$ cat src/rtl/cdc_result_tx.sv
// cdc_result_tx: clk2-side write end of a gray-pointer async FIFO returning results to clk1
module cdc_result_tx #(
  parameter int DSIZE     = 8,
  parameter int ASIZE     = 4,
  parameter int AF_THRESH = 14
) (
  input  logic             clk2,
  input  logic             rst_n,
  input  logic             in_valid,
  input  logic [DSIZE-1:0] in_data,
  output logic             in_ready,
  input  logic [ASIZE:0]   rptr_gray_async,
  output logic [ASIZE:0]   wptr_gray,
  input  logic [ASIZE-1:0] rd_addr,
  output logic [DSIZE-1:0] rd_data,
  output logic             wfull,
  output logic             walmost_full,
  output logic [ASIZE:0]   wlevel,
  output logic             overflow
);
  localparam logic [ASIZE:0] AF = (ASIZE+1)'(AF_THRESH);
  logic [DSIZE-1:0] mem [2**ASIZE];
  logic [ASIZE:0] wbin, rq1, rq2, rbin, wbin_nxt, wgray_nxt, lvl_nxt;
  logic acc;
  assign acc       = in_valid && !wfull;
  assign in_ready  = rst_n && !wfull;
  assign wbin_nxt  = wbin + {{ASIZE{1'b0}}, acc};
  assign wgray_nxt = wbin_nxt ^ (wbin_nxt >> 1);
  assign lvl_nxt   = wbin_nxt - rbin;
  assign rd_data   = mem[rd_addr];
  for (genvar i = 0; i <= ASIZE; i++) begin : g2b
    assign rbin[i] = ^rq2[ASIZE:i];
  end
  // storage write; data lands on the same edge the pointer is published, so the reader sees it settled
  always_ff @(posedge clk2)
    if (acc) mem[wbin[ASIZE-1:0]] <= in_data;
  // write pointer, read-pointer synchronizer and status flags computed from the next pointer
  always_ff @(posedge clk2 or negedge rst_n)
    if (!rst_n) begin
      wbin         <= '0;
      wptr_gray    <= '0;
      rq1          <= '0;
      rq2          <= '0;
      wfull        <= 1'b0;
      walmost_full <= 1'b0;
      wlevel       <= '0;
      overflow     <= 1'b0;
    end else begin
      wbin         <= wbin_nxt;
      wptr_gray    <= wgray_nxt;
      rq1          <= rptr_gray_async;
      rq2          <= rq1;
      wfull        <= wgray_nxt == {~rq2[ASIZE:ASIZE-1], rq2[ASIZE-2:0]};
      walmost_full <= lvl_nxt >= AF;
      wlevel       <= lvl_nxt;
      overflow     <= overflow || (in_valid && wfull);
    end
endmodule
$ cat config.mk
export PLATFORM = asap7
export DESIGN_NAME = cdc_result_tx
export DESIGN_NICKNAME = d
export VERILOG_FILES = /design/src/rtl/cdc_result_tx.sv
export SDC_FILE = /design/constraint.sdc
export NUM_CORES = 1
export LEC_CHECK = 0
export ABC_AREA = 1
export BUFFER_PORTS_ARGS = -buffer_cell BUFx2_ASAP7_75t_R
export CAP_MARGIN = 5
export CORE_MARGIN = 1
export CORE_UTILIZATION = 45
export CORNER = BC
export CTS_BUF_LIST = BUFx8_ASAP7_75t_R
export DETAILED_ROUTE_END_ITERATION = 8
export PLACE_DENSITY = 0.71
export SETUP_SLACK_MARGIN = 40.0
export SLEW_MARGIN = 20
export SYNTH_ARGS = -nofsm -noshare
export SYNTH_HDL_FRONTEND = slang
export SYNTH_SLANG_ARGS = --single-unit
$ cat constraint.sdc
# times in ps, capacitances in fF
create_clock -name clk2 -period 280 [get_ports clk2]
set_clock_uncertainty 15 [all_clocks]
set_input_delay 56 -clock clk2 [delete_from_list [all_inputs] [get_ports clk2]]
set_output_delay 56 -clock clk2 [all_outputs]
set_load 0.5 [all_outputs]
Word level (Yosys, flattened, before mapping)
Memory sizes are Yosys's and may differ from the RTL's. Index checks and enable logic that the tools add are counted.

Register bits: 28. Bits in writable memories: 128. Input bits: 20. Output and inout bits: 22. Logic and storage cells: 26. Memories: 1.

Memories: mem (depth 16, width 8, read ports 1, clocked after Yosys merged registers in 0, write ports 1, line 22) `logic [DSIZE-1:0] mem [2**ASIZE];`.

Add/subtract/negate cells: 2. Order comparisons: 1. Equal/unequal tests: 1. Multiplexer cells: 2. Bitwise gates (word level): 2. Reduce and logical (&&, ||, !) cells: 9.

Operators with widths (number): 5-bit by 1-bit adder with 5-bit output (1); 5-bit == test (1); 5-bit by 4-bit greater-or-equal comparator with 1-bit output (second input constant) (1); 5-bit parity (1); 5-bit subtractor (1); 5-bit by 4-bit XOR with 5-bit output (1); 4-bit parity (1); 1-bit logical AND (3); 3-bit parity (1); 1-bit 2-to-1 mux (2); 2-bit NOT (1); 2-bit parity (1); 1-bit logical NOT (1); 1-bit logical OR (1).

Logic depth before layout (Yosys ltp)
Gate-level depths: netlist of the first run.

Word-level depth: 5. Depth in mapped cells: 13. Gate-level depth less buffers: 13.

Least setup slack after synthesis of the first run
No wires, ideal clock.

Path kind: reg-to-reg. Start: register rq2[4]. End: register walmost_full. Setup time: 15.0 ps. Data arrival time: 292.4 ps. Data required time: 250.0 ps. Path slack: -42.4 ps. Cell stages (with the launch flop): 12. Path buffers: 0. Period minus slack after synthesis: 322.4 ps. Cell sequence: DFFASRHQNx1 -> XOR2x2 -> NAND2x2 -> NAND2x2 -> XOR2x2 -> XOR2x1 -> OAI21x1 -> FAx1 -> FAx1 -> AND2x2 -> OAI21x1 -> NAND2x1.

Cells in the longest elaborated chain, start to end: 3. Elaborated cells between the ends (all ways): 6. Those cells by class: add/sub (1); order compare (1); reduce/logical (4).

RTL lines: start, declared (line 23) `logic [ASIZE:0] wbin, rq1, rq2, rbin, wbin_nxt, wgray_nxt, lvl_nxt;`; start signal, assigned (line 52) `rq2 <= rq1;`; 5-bit parity, or another cell as far along (line 32) `assign rbin[i] = ^rq2[ASIZE:i];`; 5-bit subtractor (*) (line 29) `assign lvl_nxt = wbin_nxt - rbin;`; named net lvl_nxt[2] (line 23); 5-bit by 4-bit greater-or-equal comparator with 1-bit output (*) (line 54) `walmost_full <= lvl_nxt >= AF;`; end signal, assigned (line 45) `walmost_full <= 1'b0;`; end signal, assigned (line 54); end, declared (line 17) `output logic walmost_full,`.

The timed path passes the listed nets; every way through them passes the cells marked *.

Worst setup path in the final report of the first run
Same ends and word-level chain as after synthesis.

==> results of run 1 <==
[worst reg2reg max path, stage delays in order, from the launching register on]
cell                     delay, ps
DFFASRHQNx1_ASAP7_75t_R         51
XNOR2x2_ASAP7_75t_R             33
NAND2x2_ASAP7_75t_R             12
NAND2x2_ASAP7_75t_R              8
XOR2x2_ASAP7_75t_R              27
XOR2x1_ASAP7_75t_R              19
OAI21x1_ASAP7_75t_R             14
FAx1_ASAP7_75t_R                29
FAx1_ASAP7_75t_R                45
AND2x2_ASAP7_75t_R              20
OAI21x1_ASAP7_75t_R              9
NAND2x1_ASAP7_75t_R              8
[through the flow]
stage	setup TNS [ps]	hold WS [ps]	worst slack (ps)	power, uW
finish	-51.6	3.14	-20.9	3970
global route	-95.4	0.330	-33.3	4090
CTS	-59.2	0.00164	-22.8	3980
detailed placement	-53.9	16.4	-25.5	3280
global placement	-31.8	15.9	-19.9	3280
floorplan	-95.5	15.8	-39.3	3090
[power by group through the flow]
stage / combinational (uW) / clock [uW] / sequential (uW)
floorplan: 1310 / 0 / 1780
global placement: 1470 / 0 / 1800
detailed placement: 1480 / 0 / 1800
CTS: 1540 / 663 / 1780
global route: 1610 / 687 / 1800
finish: 1540 / 656 / 1770
[what timing repair did]
item | 4_1_cts | 5_1_grt
setup endpoints to repair | 13 | 17
hold buffers | 6 | 3
cloned | 7 | 0
gates resized for setup | 54 | 3
pin swaps | 18 | 8
setup buffers | 12 | 1
hold endpoints to repair | 5 | 3
[layer usage]
| layer | part of all wire (%) | GRT usage (%) |
|---|---|---|
| M6 | 0 | 0 |
| M7 | 0 | 0 |
| M3 | 48 | 16.7 |
| M4 | 8.3 | 2.13 |
| M5 | 2.2 | 1.81 |
| M2 | 42 | 21.2 |
[how the worst max path moves through the flow]
stage | startpoint | to | slack (ps) | depth (start not counted)
5_1_grt | rq2[4] | walmost_full | -33 | 11
3_3_place_gp | rq2[3] | walmost_full | -20 | 11
6_report | rq2[4] | walmost_full | -21 | 11
4_1_cts | rq2[4] | walmost_full | -23 | 11
3_5_place_dp | rq2[3] | walmost_full | -25 | 11
2_1_floorplan | rq2[4] | walmost_full | -39 | 11
[layout make-up]
type | instances | area (sq um) | area share (%)
repair buffers | 107 | 11.1 | 9.04
clock inverters | 15 | 1.75 | 1.43
well taps | 112 | 3.27 | 2.66
multi-input cells | 528 | 51.7 | 42.1
clock buffers | 17 | 2.97 | 2.42
tie cells | 27 | 1.18 | 0.962
flip-flops and latches | 155 | 47.6 | 38.7
inverters | 60 | 2.80 | 2.28
repair inverters | 2 | 0.423 | 0.344
[cell families after synthesis]
kind of cell	count (synthesis)	synth area share, %
buffers and inverters	110	6.04
AO/OA/AOI/OAI	292	27.0
flip-flops	155	45.1
adder cells (fa/ha/maj)	2	0.387
XOR/XNOR	15	2.33
AND/OR/NAND/NOR	219	19.1
other	1	0.0414
[sequential cells by signal (all words and copies together) (netlist names)]
signal	count
mem	128
wlevel	5
rq2	5
walmost_full	1
wbin	5
wptr_gray	4
wfull	1
rq1	5
overflow	1
[synth_stat cells]
cell type and number:
DFFHQNx1_ASAP7_75t_R 128, AO221x1_ASAP7_75t_R 6, AND4x2_ASAP7_75t_R 1, NOR3x2_ASAP7_75t_R 1, XOR2x1_ASAP7_75t_R 4, XOR2x2_ASAP7_75t_R 8, AND4x1_ASAP7_75t_R 1, NOR2x2_ASAP7_75t_R 3
TIEHIx1_ASAP7_75t_R 1, FAx1_ASAP7_75t_R 2, NOR2x1_ASAP7_75t_R 47, AND2x2_ASAP7_75t_R 6, NOR3x1_ASAP7_75t_R 2, INVx1_ASAP7_75t_R 60, XNOR2x2_ASAP7_75t_R 3, AOI22x1_ASAP7_75t_R 3
NAND2x2_ASAP7_75t_R 5, OAI21x1_ASAP7_75t_R 7, DFFASRHQNx1_ASAP7_75t_R 27, OA21x2_ASAP7_75t_R 117, OR2x2_ASAP7_75t_R 1, AO21x1_ASAP7_75t_R 144, NAND2x1_ASAP7_75t_R 144, OAI22x1_ASAP7_75t_R 2
AOI21x1_ASAP7_75t_R 8, AO22x1_ASAP7_75t_R 5, NAND3x1_ASAP7_75t_R 2, AND3x1_ASAP7_75t_R 6, BUFx4f_ASAP7_75t_R 1, BUFx3_ASAP7_75t_R 4, BUFx2_ASAP7_75t_R 45
==> results, run 1 <==
- The peak supply drop is 7340 uV.
- Setup repair after global routing could not meet its margin everywhere.
- The total routed wire length on the M2 layer is approximately 860 um.
- The flow ran to the end, but the final reports show violations.
- Combinational logic is responsible for between 30% and 40% of the overall power.
- Once detail routing completed, the nets flagged for antenna violations numbered 0.
- For this run, the number of Yosys warnings is 1.
- The clock tree synthesis step divided the H-tree into 4 levels.
- Of the total power, the clock network draws about 17%.
- The number of primary I/O pins is 42.
- The signed area change from the synthesized netlist to the final layout is 16.3%.
- The register clock-pin slew on the reported worst setup and hold paths is 16 ps.
- The startpoint of the tightest hold check path is rptr_gray_async[3].
- The post-route cell area is ~120 sq um.
- The number of hold violations in the final report was 0.
- The critical path contains buffers and inverters numbering 0 combined.
- The width of the die is between 15 and 20 um.
- For this block, the initial DRC count from the detailed router was 152.
- Summed over all cells, the static leakage comes to 0.0707 uW.
- The die extent in y is around 17 um.
- The final routed wire length divided by cell count is roughly 2.0 um.
- The congestion estimate from routability-driven global placement came to roughly 0.54.
- Once placement completed, the tool counted placed cells totaling 962.
- In this run the standard cell core region covers 231 sq um.
- The library cell used most frequently in the layout, excluding fill and tap cells, is AO21x1_ASAP7_75t_R.
- The synthesized design spends more area on one cell type than any other, namely DFFHQNx1_ASAP7_75t_R.
- The first global-routing pass estimated between 3 and 4 mm of wire.
- The fraction of power consumed by sequential logic is around 45%.
- Global routing consumed, over all layers together, approximately 8.5% of the routing resources.
- The shortest period the worst path allows is 301 ps.
- The sequential share of the synthesized area is between 40% and 50%.
- The proportion of layout cells with a drive suffix above 1 is between 30% and 40%.
- In the layout the commonest cells are AO21x1_ASAP7_75t_R, NAND2x1_ASAP7_75t_R, DFFHQNx1_ASAP7_75t_R, OA21x2_ASAP7_75t_R, INVx1_ASAP7_75t_R.
- In the routed design, unresolved DRC markers number 0.
- For this run, the share of the core covered by cells in the final layout is 53.1%.
- The number of global-route vias before repair was ~6300.
- The number of standard cells in the layout, taps in and fillers out is between 1000 and 1500.
- The kind of start point of the critical path is a register.
- The number of nets in the layout is 920.
- In this run the worst path has a maximum fanout of 3.
- The share of the synthesized area in the top cell type is around 35%.
- Walking the worst path, the cells encountered are XNOR2x2 -> NAND2x2 -> NAND2x2 -> XOR2x2 -> XOR2x1 -> OAI21x1 -> FAx1 -> FAx1 -> AND2x2 -> OAI21x1 -> NAND2x1.
- In the finished design, the share of the clock period the worst path needs comes to 107%.
- The number of I/O port buffers is 41.
- The placed instance area is between 100 and 150 sq um.
- The data arrival time of the critical path is 323 ps.
- The overall die area is roughly 300 sq um.
- The transition time of the tightest slew-check pin is 123 ps.
- The average cell area after synthesis is 0.133 sq um.
- The final-report max-slew violation count is 0.
- The pin count of the biggest net entering global routing is 28.
- The leftover overflow at the end of global routing is 0.
- The clock insertion delay at the later pin of the skew report is around 49 ps.
- 0 antenna diodes ended up in the layout.
- The clock sink count is 155.
- The cell count after synthesis is just under 800.
- Sorting the synthesized cells by area gives the leading types as DFFHQNx1_ASAP7_75t_R, AO21x1_ASAP7_75t_R, NAND2x1_ASAP7_75t_R.
- The class of the tightest hold or removal check is input pin to register.
- The first-pass iteration count of the detailed router is 4.
- The CTS tree is built.
- The post-layout worst setup margin is -20.9 ps.
- In this run the tightest slew margin relative to its limit is around three fifths.
- Summed over all nets, the half-perimeter wirelength after detailed placement is about 1.3 mm.
- STA classifies the critical path endpoint as a register.
- Wire segments on M4 add up to ~170 um in the final route.
- The critical path required time is just over 300 ps.
- The worst register-to-register path has a setup slack of -21 ps.
- The number of unique standard cell types used by synthesis is 31.
- In this run the power density over the cells is about 32000 nW/um^2.
- The worst hold path terminates at rq1[3].
- The internal portion of the total power is around 2700 uW.
- The total of fill cells in the finished design is roughly 1200.
- The switching share of power is 31.9%.
- The netlist area before placement is roughly 110 sq um.
- The number of synthesized register bits is about 160.
- The routed layout has roughly 7000 vias.
- The switching power of the nets is approximately 1300 uW.
- The TritonCTS buffer count is 17.
- The kind of cell with the highest combined delay along the critical path is XOR/XNOR gates.
- The number of vias per cell after detailed routing is between 6 and 7.
- For this design, the slowest cell found on the critical path is DFFASRHQNx1_ASAP7_75t_R.
- In this run the clock root is driven by a BUFx8_ASAP7_75t_R.
- The number of cells on the worst reg-to-reg path is 11.
- The initial utilization of the core area, before any placement, comes to between 40% and 50%.
- The final reports fail on setup timing.
- Setup violations remaining at the end of the flow were counted as 4.
- The worst register-to-register path begins at rq2[4].
- In this design, the stage delay of the slowest critical-path cell is ~51 ps.
- The number of standard-cell rows in the floorplan is 56.
- The number of max-capacitance violations reported is 0.
- Counting along the longest clock path gives a buffer depth of 2.
- The M3 layer wire length in the routed design is ~980 um.
- The routed wire length is 2.06 mm.
- The worst hold path was traced through 2 stages.
- The category of the most critical setup path is register to register.
- In this run the critical register-to-register path is captured at walmost_full.
- Static timing analysis puts the maximum clock frequency at 3320 MHz.
(Power assumes the default switching activity.)
==> run 2: changes to the inputs <==
--- a/config.mk
+++ b/config.mk
@@ -9,11 +9,11 @@
 export BUFFER_PORTS_ARGS = -buffer_cell BUFx2_ASAP7_75t_R
 export CAP_MARGIN = 5
 export CORE_MARGIN = 1
-export CORE_UTILIZATION = 45
+export CORE_UTILIZATION = 50
 export CORNER = BC
 export CTS_BUF_LIST = BUFx8_ASAP7_75t_R
 export DETAILED_ROUTE_END_ITERATION = 8
-export PLACE_DENSITY = 0.71
+export PLACE_DENSITY = 0.77
 export SETUP_SLACK_MARGIN = 40.0
 export SLEW_MARGIN = 20
 export SYNTH_ARGS = -nofsm -noshare
==> run 2 against run 1 <==
The flow still finishes with violations (setup timing); clock power down 6.9%; cell count fell by 0.49%; total power is 0.61% lower; maximum frequency shrank 0.34%; first-iteration DRC count down 7.2%; core utilization is 5.7 points higher; sequential share of layout area is 0.32 points higher.
==> results, run 2 (synthesis results as in run 1) <==
- Tracing the worst setup path back leads to its startpoint at rq2[3].
- The overall die area is 273 sq um (-8.9%).
- The width of the die is 16.5 um (-4.5%).
- The DRC violation count after routing was 0 (unchanged).
- The flip-flop count of the largest register, all copies and words added is 128 (unchanged).
- The class of the tightest hold or removal check is input pin to register.
- The setup-violating endpoint count in the final report came to 3 (-1).
- The detailed-route via count is 7088 (+0.61%).
- The number of hold violations in the final report was 0 (unchanged).
- The number of primary I/O pins is 42 (unchanged).
- The number of I/O port buffers is 41 (unchanged).
- The die extent in y is 16.5 um (-4.5%).
- The number of nets still failing antenna checks after routing came to 0 (unchanged).
- The diode insertion count for antenna repair is 0 (unchanged).
- The transition time of the tightest slew-check pin was 113 ps (-9.75 ps).
- The peak supply drop came to 7650 uV (+4.2%).
- The initial DRC count is 141 (-7.2%).
- The share of the clock period used by the worst path is 108% (+0.36 points).
- The total power density per cell area is 32400 nW/um^2 (+0.21%).
- The total routed wire length on the M2 layer came to 774 um (-10%).
- The CTS tree is built.
- The most frequent standard cell in the layout excluding fill and tap cells is AO21x1_ASAP7_75t_R.
- STA classifies the critical path startpoint as a register.
- The routed wire length is 2.04 mm (-0.68%).
- The global router's overall resource usage is 9.50% (+0.95 points).
- The register clock-pin slew on the reported worst setup and hold paths was 12 ps (-4 ps).
- The max-slew headroom at the worst pin came to 64.7% (+3.0 points).
- The data arrival time of the critical path is 321 ps (-2 ps).
- Setup repair after global routing could not meet its margin everywhere.
- The cell-internal power is 2690 uW (-0.35%).
- The leakage power is 0.0705 uW (-0.26%).
- The post-route setup TNS is -48.8 ps (+2.72 ps).
- The worst setup path is of the register to register kind.
- The placer congestion estimate is 0.557 (+3.2%).
- In this run the critical register-to-register path is launched from rq2[3].
- The number of vias per cell after detailed routing is 6.96 (+1.1%).
- The post-layout worst setup margin came to -21.9 ps (-1.02 ps).
- The buffer cell driving the clock tree root is BUFx8_ASAP7_75t_R.
- The number of global-route vias before repair was 6451 (+2.8%).
- The first-pass iteration count of the detailed router is 6 (+2).
- The number of max-capacitance violations reported is 0 (unchanged).
- The cell total after placement was 956 (-0.62%).
- The final reports fail on setup timing.
- The M3 layer wire length in the routed design came to 1.06 mm (+7.9%).
- The final-report max-slew violation count came to 0 (unchanged).
- The initial cell density of the core is 51.0% (+5.3 points).
- The number of standard cells in the layout, taps in and fillers out is 1018 (-0.49%).
- The maximum buffer depth of the clock tree was 2 (unchanged).
- The largest driver fanout on the critical path is 3 (unchanged).
- The clock insertion delay at the later pin of the skew report is 48 ps (about the same).
- The type of element capturing the critical path is a register.
- The H-tree level count is 4 (unchanged).
- The run finished, with violations left.
- The leftover overflow at the end of global routing came to 0 (unchanged).
- The TritonCTS buffer count is 17 (unchanged).
- The sum of net half-perimeters after detailed placement was 1.29 mm (+1.1%).
- The pin count of the biggest net entering global routing came to 28 (unchanged).
- The proportion of layout cells with a drive suffix above 1 came to 32.2% (+0.51 points).
- The fraction of power consumed by sequential logic is 45.1% (+0.4 points).
- The final routed wire length divided by cell count came to 2.01 um (-0.19%).
- The top achievable clock speed came to 3310 MHz (-0.34%).
- The switching share of power is 31.7% (-0.18 points).
- The number of standard-cell rows in the floorplan came to 53 (-5.4%).
- The shortest period the worst path allows is 302 ps (+1.02 ps).
- The number of nets in the layout came to 921 (+0.11%).
- The critical path required time is 299 ps (-3 ps).
- The combinational fraction of design power was 39.4% (+0.6 points).
- The M4 layer wire length in the routed design is 167 um (-1.8%).
- The area growth from synthesis to layout is 15.3%.
- The first-pass GRT wire length is 3.25 mm (-0.46%).
- The core area came to 207 sq um (-10%).
- The part of the total power dissipated in the clock network is 15.5% (-1.0 points).
- The startpoint of the tightest hold check path is rptr_gray_async[3].
- The library cells used most frequently in the layout, excluding fill and tap cells, are AO21x1_ASAP7_75t_R, NAND2x1_ASAP7_75t_R, DFFHQNx1_ASAP7_75t_R, OA21x2_ASAP7_75t_R, INVx1_ASAP7_75t_R.
- The total of fill cells in the finished design is 1009 (-14%).
- The switching power of the nets is 1250 uW (-1.2%).
- The clock sink count came to 155 (unchanged).
[run 2: layer usage]
metal / vias up / share of wire [%] / global-route usage (%)
M7: - / 0 / 0
M6: 0 / 0 / 0
M5: 0 / 2.1 / 2.22
M4: 46 / 8.2 / 2.55
M3: 356 / 52 / 20.2
M2: 3903 / 38 / 21.1
M1: 2783 / - / -
[run 2: path summary, 6_finish.rpt]
| check | to | cells past startpoint | slack (ps) |
|---|---|---|---|
| worst min-delay path | rq1[3] | 2 | 3 |
| worst max register to register | walmost_full | 11 | -22 |
| max in group asynchronous | wbin[4] | 2 | 223 |
| worst min register to register | rq2[0] | 1 | 16 |
| min in group asynchronous | overflow | 2 | 9 |
| worst max-delay path | walmost_full | 11 | -22 |
[run 2: layout make-up]
cell class                 count  area (sq um)  area share, %
clock buffer                  17          2.97           2.44
clock inverter                15          1.01          0.826
inverter                      60          2.84           2.34
multi-input combinational    528          51.9           42.6
sequential                   155          47.6           39.1
tap                          106          3.09           2.54
tie                           27          1.18          0.970
timing repair buffer         108          11.0           9.04
timing repair inverter         2         0.190          0.156
[run 2: critical path: stages, from the launching register on]
cell	delay [ps]
DFFASRHQNx1_ASAP7_75t_R	49
XOR2x2_ASAP7_75t_R	32
NAND2x2_ASAP7_75t_R	9
NAND2x2_ASAP7_75t_R	9
XOR2x2_ASAP7_75t_R	27
XOR2x1_ASAP7_75t_R	20
OAI21x1_ASAP7_75t_R	14
FAx1_ASAP7_75t_R	29
FAx1_ASAP7_75t_R	45
AND2x2_ASAP7_75t_R	20
OAI21x1_ASAP7_75t_R	9
NAND2x1_ASAP7_75t_R	8
[run 2: power groups by stage]
stage | Sequential [uW] | Clock (uW) | Combinational, uW
floorplan | 1780 | 0 | 1310
global placement | 1810 | 0 | 1460
detailed placement | 1810 | 0 | 1480
CTS | 1780 | 614 | 1530
global route | 1800 | 640 | 1620
finish | 1780 | 611 | 1550
[run 2: repair_timing]
action / 4_1_cts / 5_1_grt
cloned: 9 / 0
gates resized for setup: 53 / 6
hold buffers: 5 / 4
endpoints found under the hold margin: 5 / 4
pin swaps: 17 / 6
setup buffers: 9 / 3
endpoints found under the setup margin: 42 / 22
[run 2: through the flow]
| step | hold WS [ps] | worst slack (ps) | cell area (sq um) | utilization [%] | total power (uW) |
|---|---|---|---|---|---|
| floorplan | 15.8 | -39.3 | 107 | - | 3090 |
| global placement | 16.0 | -20.4 | 113 | 54.5 | 3270 |
| detailed placement | 16.5 | -28.9 | 113 | 54.5 | 3290 |
| CTS | 0.390 | -23.2 | 121 | 58.3 | 3930 |
| global route | 0.292 | -30.7 | 122 | 58.8 | 4060 |
| finish | 3.18 | -21.9 | 122 | 58.8 | 3940 |
==> run 3: changes to the inputs <==
--- a/config.mk
+++ b/config.mk
@@ -7,13 +7,13 @@
 export LEC_CHECK = 0
 export ABC_AREA = 1
 export BUFFER_PORTS_ARGS = -buffer_cell BUFx2_ASAP7_75t_R
-export CAP_MARGIN = 5
+export CAP_MARGIN = 20
 export CORE_MARGIN = 1
 export CORE_UTILIZATION = 50
 export CORNER = BC
 export CTS_BUF_LIST = BUFx8_ASAP7_75t_R
 export DETAILED_ROUTE_END_ITERATION = 8
-export PLACE_DENSITY = 0.77
+export PLACE_DENSITY = 0.72
 export SETUP_SLACK_MARGIN = 40.0
 export SLEW_MARGIN = 20
 export SYNTH_ARGS = -nofsm -noshare
==> run 3 against run 2 <==
The flow still finishes with violations (setup timing); routed wire length up 13%; first-iteration DRC count down 20%; sequential cell count unchanged; largest cell class unchanged; global-route usage up 1.0 points; sequential share of layout area down 0.47 points; critical path depth unchanged; hold slack better by 3.8 ps; die area unchanged; largest power group unchanged; count of clock-buffer cells in the layout up 1; sequential power about the same.
==> results, run 3 (synthesis results as in run 1) <==
- The critical path required time came to 300 ps (about the same).
- Leaving out fill and tap cells, the most frequent cells in the layout are AO21x1_ASAP7_75t_R, NAND2x1_ASAP7_75t_R, DFFHQNx1_ASAP7_75t_R, OA21x2_ASAP7_75t_R, INVx1_ASAP7_75t_R.
- The proportion of layout cells with a drive suffix above 1 is 32.6% (+0.36 points).
- The sum of net half-perimeters after detailed placement is 1.35 mm (+5.1%).
- The number of nets still failing antenna checks after routing was 0 (unchanged).
- The number of I/O port buffers is 41 (unchanged).
- The setup-violating endpoint count in the final report came to 3 (unchanged).
- The diode insertion count for antenna repair came to 0 (unchanged).
- The DRC violation count after routing is 0 (unchanged).
- The peak supply drop came to 7620 uV (-0.42%).
- The number of hold violations in the final report came to 0 (unchanged).
- The overall die area is 273 sq um (unchanged).
- The number of global-route vias before repair is 6742 (+4.5%).
- The clock sink count is 155 (unchanged).
- The class of the tightest hold or removal check is input pin to asynchronous set/reset pin.
- The flip-flop count of the largest register, all copies and words added is 128 (unchanged).
- The max-slew headroom at the worst pin is 64.7% (about the same).
- The final routed wire length divided by cell count was 2.27 um (+13%).
- The number of nets in the layout is 917 (-0.43%).
- The checks that failed: setup timing.
- The post-route cell area is 123 sq um (+1.2%).
- The number of max-capacitance violations reported was 0 (unchanged).
- The pin count of the biggest net entering global routing came to 32 (+14%).
- The leakage power is 0.0715 uW (+1.4%).
- The combined area of the multi-input logic cells was 52.0 sq um (+0.20%).
- The worst hold slack is 6.96 ps (+3.78 ps).
- The number of vias per cell after detailed routing is 7.20 (+3.4%).
- The detailed-route via count is 7297 (+2.9%).
- The worst register-to-register path begins at rq2[3].
- The shortest period the worst path allows came to 310 ps (+8.22 ps).
- TritonCTS built the clock tree.
- The slowest library cell on the worst path is DFFASRHQNx1_ASAP7_75t_R.
- The TritonCTS buffer count is 17 (unchanged).
- The buffer cell driving the clock tree root is BUFx8_ASAP7_75t_R.
- The width of the die came to 16.5 um (unchanged).
- The die extent in y is 16.5 um (unchanged).
- The first-pass iteration count of the detailed router was 3 (-3).
- The core area is 207 sq um (unchanged).
- The initial cell density of the core is 51.0% (unchanged).
- The leftover overflow at the end of global routing is 0 (unchanged).
- The placed instance area is 113 sq um (about the same).
- The register-to-register setup slack came to -30 ps (-8 ps).
- The register clock-pin slew on the reported worst setup and hold paths is 16 ps (+4 ps).
- The post-layout worst setup margin is -30.1 ps (-8.22 ps).
- The delay of the slowest critical-path stage is 51 ps (+2 ps).
- The share of the clock period used by the worst path is 111% (+2.9 points).
- The final-report max-slew violation count is 0 (unchanged).
- The signed area change from the synthesized netlist to the final layout is 16.7%.
- The terminus of the critical flop-to-flop path is walmost_full.
- The number of cells on the worst reg-to-reg path is 11 (unchanged).
- The clock insertion delay at the later pin of the skew report came to 50 ps (about the same).
- The placer congestion estimate is 0.552 (-1.0%).
- The worst setup path is of the register to register kind.
- The flow ran to the end, but the final reports show violations.
- The total design power is 4000 uW (+1.4%).
- The kind of start point of the critical path is a register.
- The largest driver fanout on the critical path is 3 (unchanged).
- The most frequent standard cell in the layout excluding fill and tap cells is AO21x1_ASAP7_75t_R.
- Walking the worst path, the cells encountered are XOR2x2 -> NAND2x2 -> NAND2x2 -> XOR2x2 -> XOR2x1 -> OAI21x1 -> FAx1 -> FAx1 -> AND2x2 -> OAI21x1 -> NAND2x1.
- The total of fill cells in the finished design came to 1024 (+1.5%).
- The number of primary I/O pins is 42 (unchanged).
- The top achievable clock speed is 3220 MHz (-2.7%).
- The routed wire length is 2.30 mm (+13%).
- The area taken by flip-flops and latches is 47.6 sq um (unchanged).
- The H-tree level count is 4 (unchanged).
- The total power density per cell area is 32500 nW/um^2 (+0.22%).
- The initial DRC count is 113 (-20%).
- The data arrival time of the critical path is 330 ps (+9 ps).
- Setup repair after global routing could not meet its margin everywhere.
- The number of standard-cell rows in the floorplan is 53 (unchanged).
- The first-pass GRT wire length came to 3.53 mm (+8.8%).
- The transition time of the tightest slew-check pin came to 113 ps (+0.0833 ps).
- The type of element capturing the critical path is a register.
- The global router's overall resource usage is 10.5% (+1.0 points).
- The maximum buffer depth of the clock tree came to 2 (unchanged).
-- run 3: cell types whose count changed in the layout (fill, tap and decap cells not counted), moves of 2 or more --
| cell | before | now |
|---|---|---|
| BUFx2_ASAP7_75t_R | 40 | 42 |
| INVx2_ASAP7_75t_R | 7 | 2 |
| INVx1_ASAP7_75t_R | 60 | 58 |
| BUFx16f_ASAP7_75t_R | 0 | 3 |
| AO22x2_ASAP7_75t_R | 2 | 4 |
| AO22x1_ASAP7_75t_R | 3 | 1 |
| BUFx3_ASAP7_75t_R | 50 | 42 |
| BUFx12f_ASAP7_75t_R | 10 | 8 |
| CKINVDCx5p33_ASAP7_75t_R | 0 | 2 |
-- run 3: worst max path at each step --
stage / cells past startpoint / slack [ps] / startpoint / endpoint
after detailed placement: 11 / -27 / rq2[3] / walmost_full
after floorplan: 11 / -39 / rq2[4] / walmost_full
final: 11 / -30 / rq2[3] / walmost_full
after global routing: 13 / -38 / rq2[3] / walmost_full
after CTS: 11 / -30 / rq2[3] / walmost_full
after global placement: 11 / -14 / rq2[3] / walmost_full
-- run 3: report_power, final --
part           total, uW  switching, uW  internal [uW]
sequential          1790            267           1520
clock                673            351            322
combinational       1540            681            859
total               4000           1300           2700
-- run 3: cell type report --
cell class | count | area share, %
Tie cell | 27 | 0.958
Multi-Input combinational cell | 528 | 42.2
Clock buffer | 18 | 2.56
Timing Repair inverter | 2 | 0.154
Timing Repair Buffer | 104 | 9.20
Inverter | 60 | 2.27
Tap cell | 106 | 2.51
Clock inverter | 14 | 1.55
Sequential cell | 155 | 38.6
-- run 3: critical path, delay by kind of cell, from the launching register on --
family          cells  cell delay (ps)
compound gates      2               22
fa+ha+maj           2               75
xor+xnor            3               82
flops               1               51
simple gates        4               47
-- run 3: metal layers --
metal / vias to the layer above / track usage [%] / routed length (um)
M7: - / 0 / 0
M6: 0 / 0 / 0
M1: 2775 / - / -
M5: 0 / 2.42 / 52
M3: 391 / 22.0 / 1170
M4: 56 / 2.18 / 224
M2: 4075 / 24.6 / 855
-- run 3: stage by stage --
| stage | util, % | TNS [ps] | setup slack (ps) | instances |
|---|---|---|---|---|
| floorplan | - | -95.5 | -39.3 | 820 |
| global placement | 54.5 | -19.8 | -14.1 | 954 |
| detailed placement | 54.5 | -48.2 | -26.7 | 954 |
| CTS | 59.2 | -60.7 | -29.6 | 1011 |
| global route | 59.5 | -90.8 | -37.7 | 1014 |
| finish | 59.5 | -63.3 | -30.1 | 1014 |
-- run 3: what timing repair did --
action,CTS,global route
hold buffers,10,0
endpoints found under the hold margin,5,0
resized for setup,50,8
setup buffers,4,1
cloned,11,2
setup endpoints to repair,19,13
pin swaps,18,15
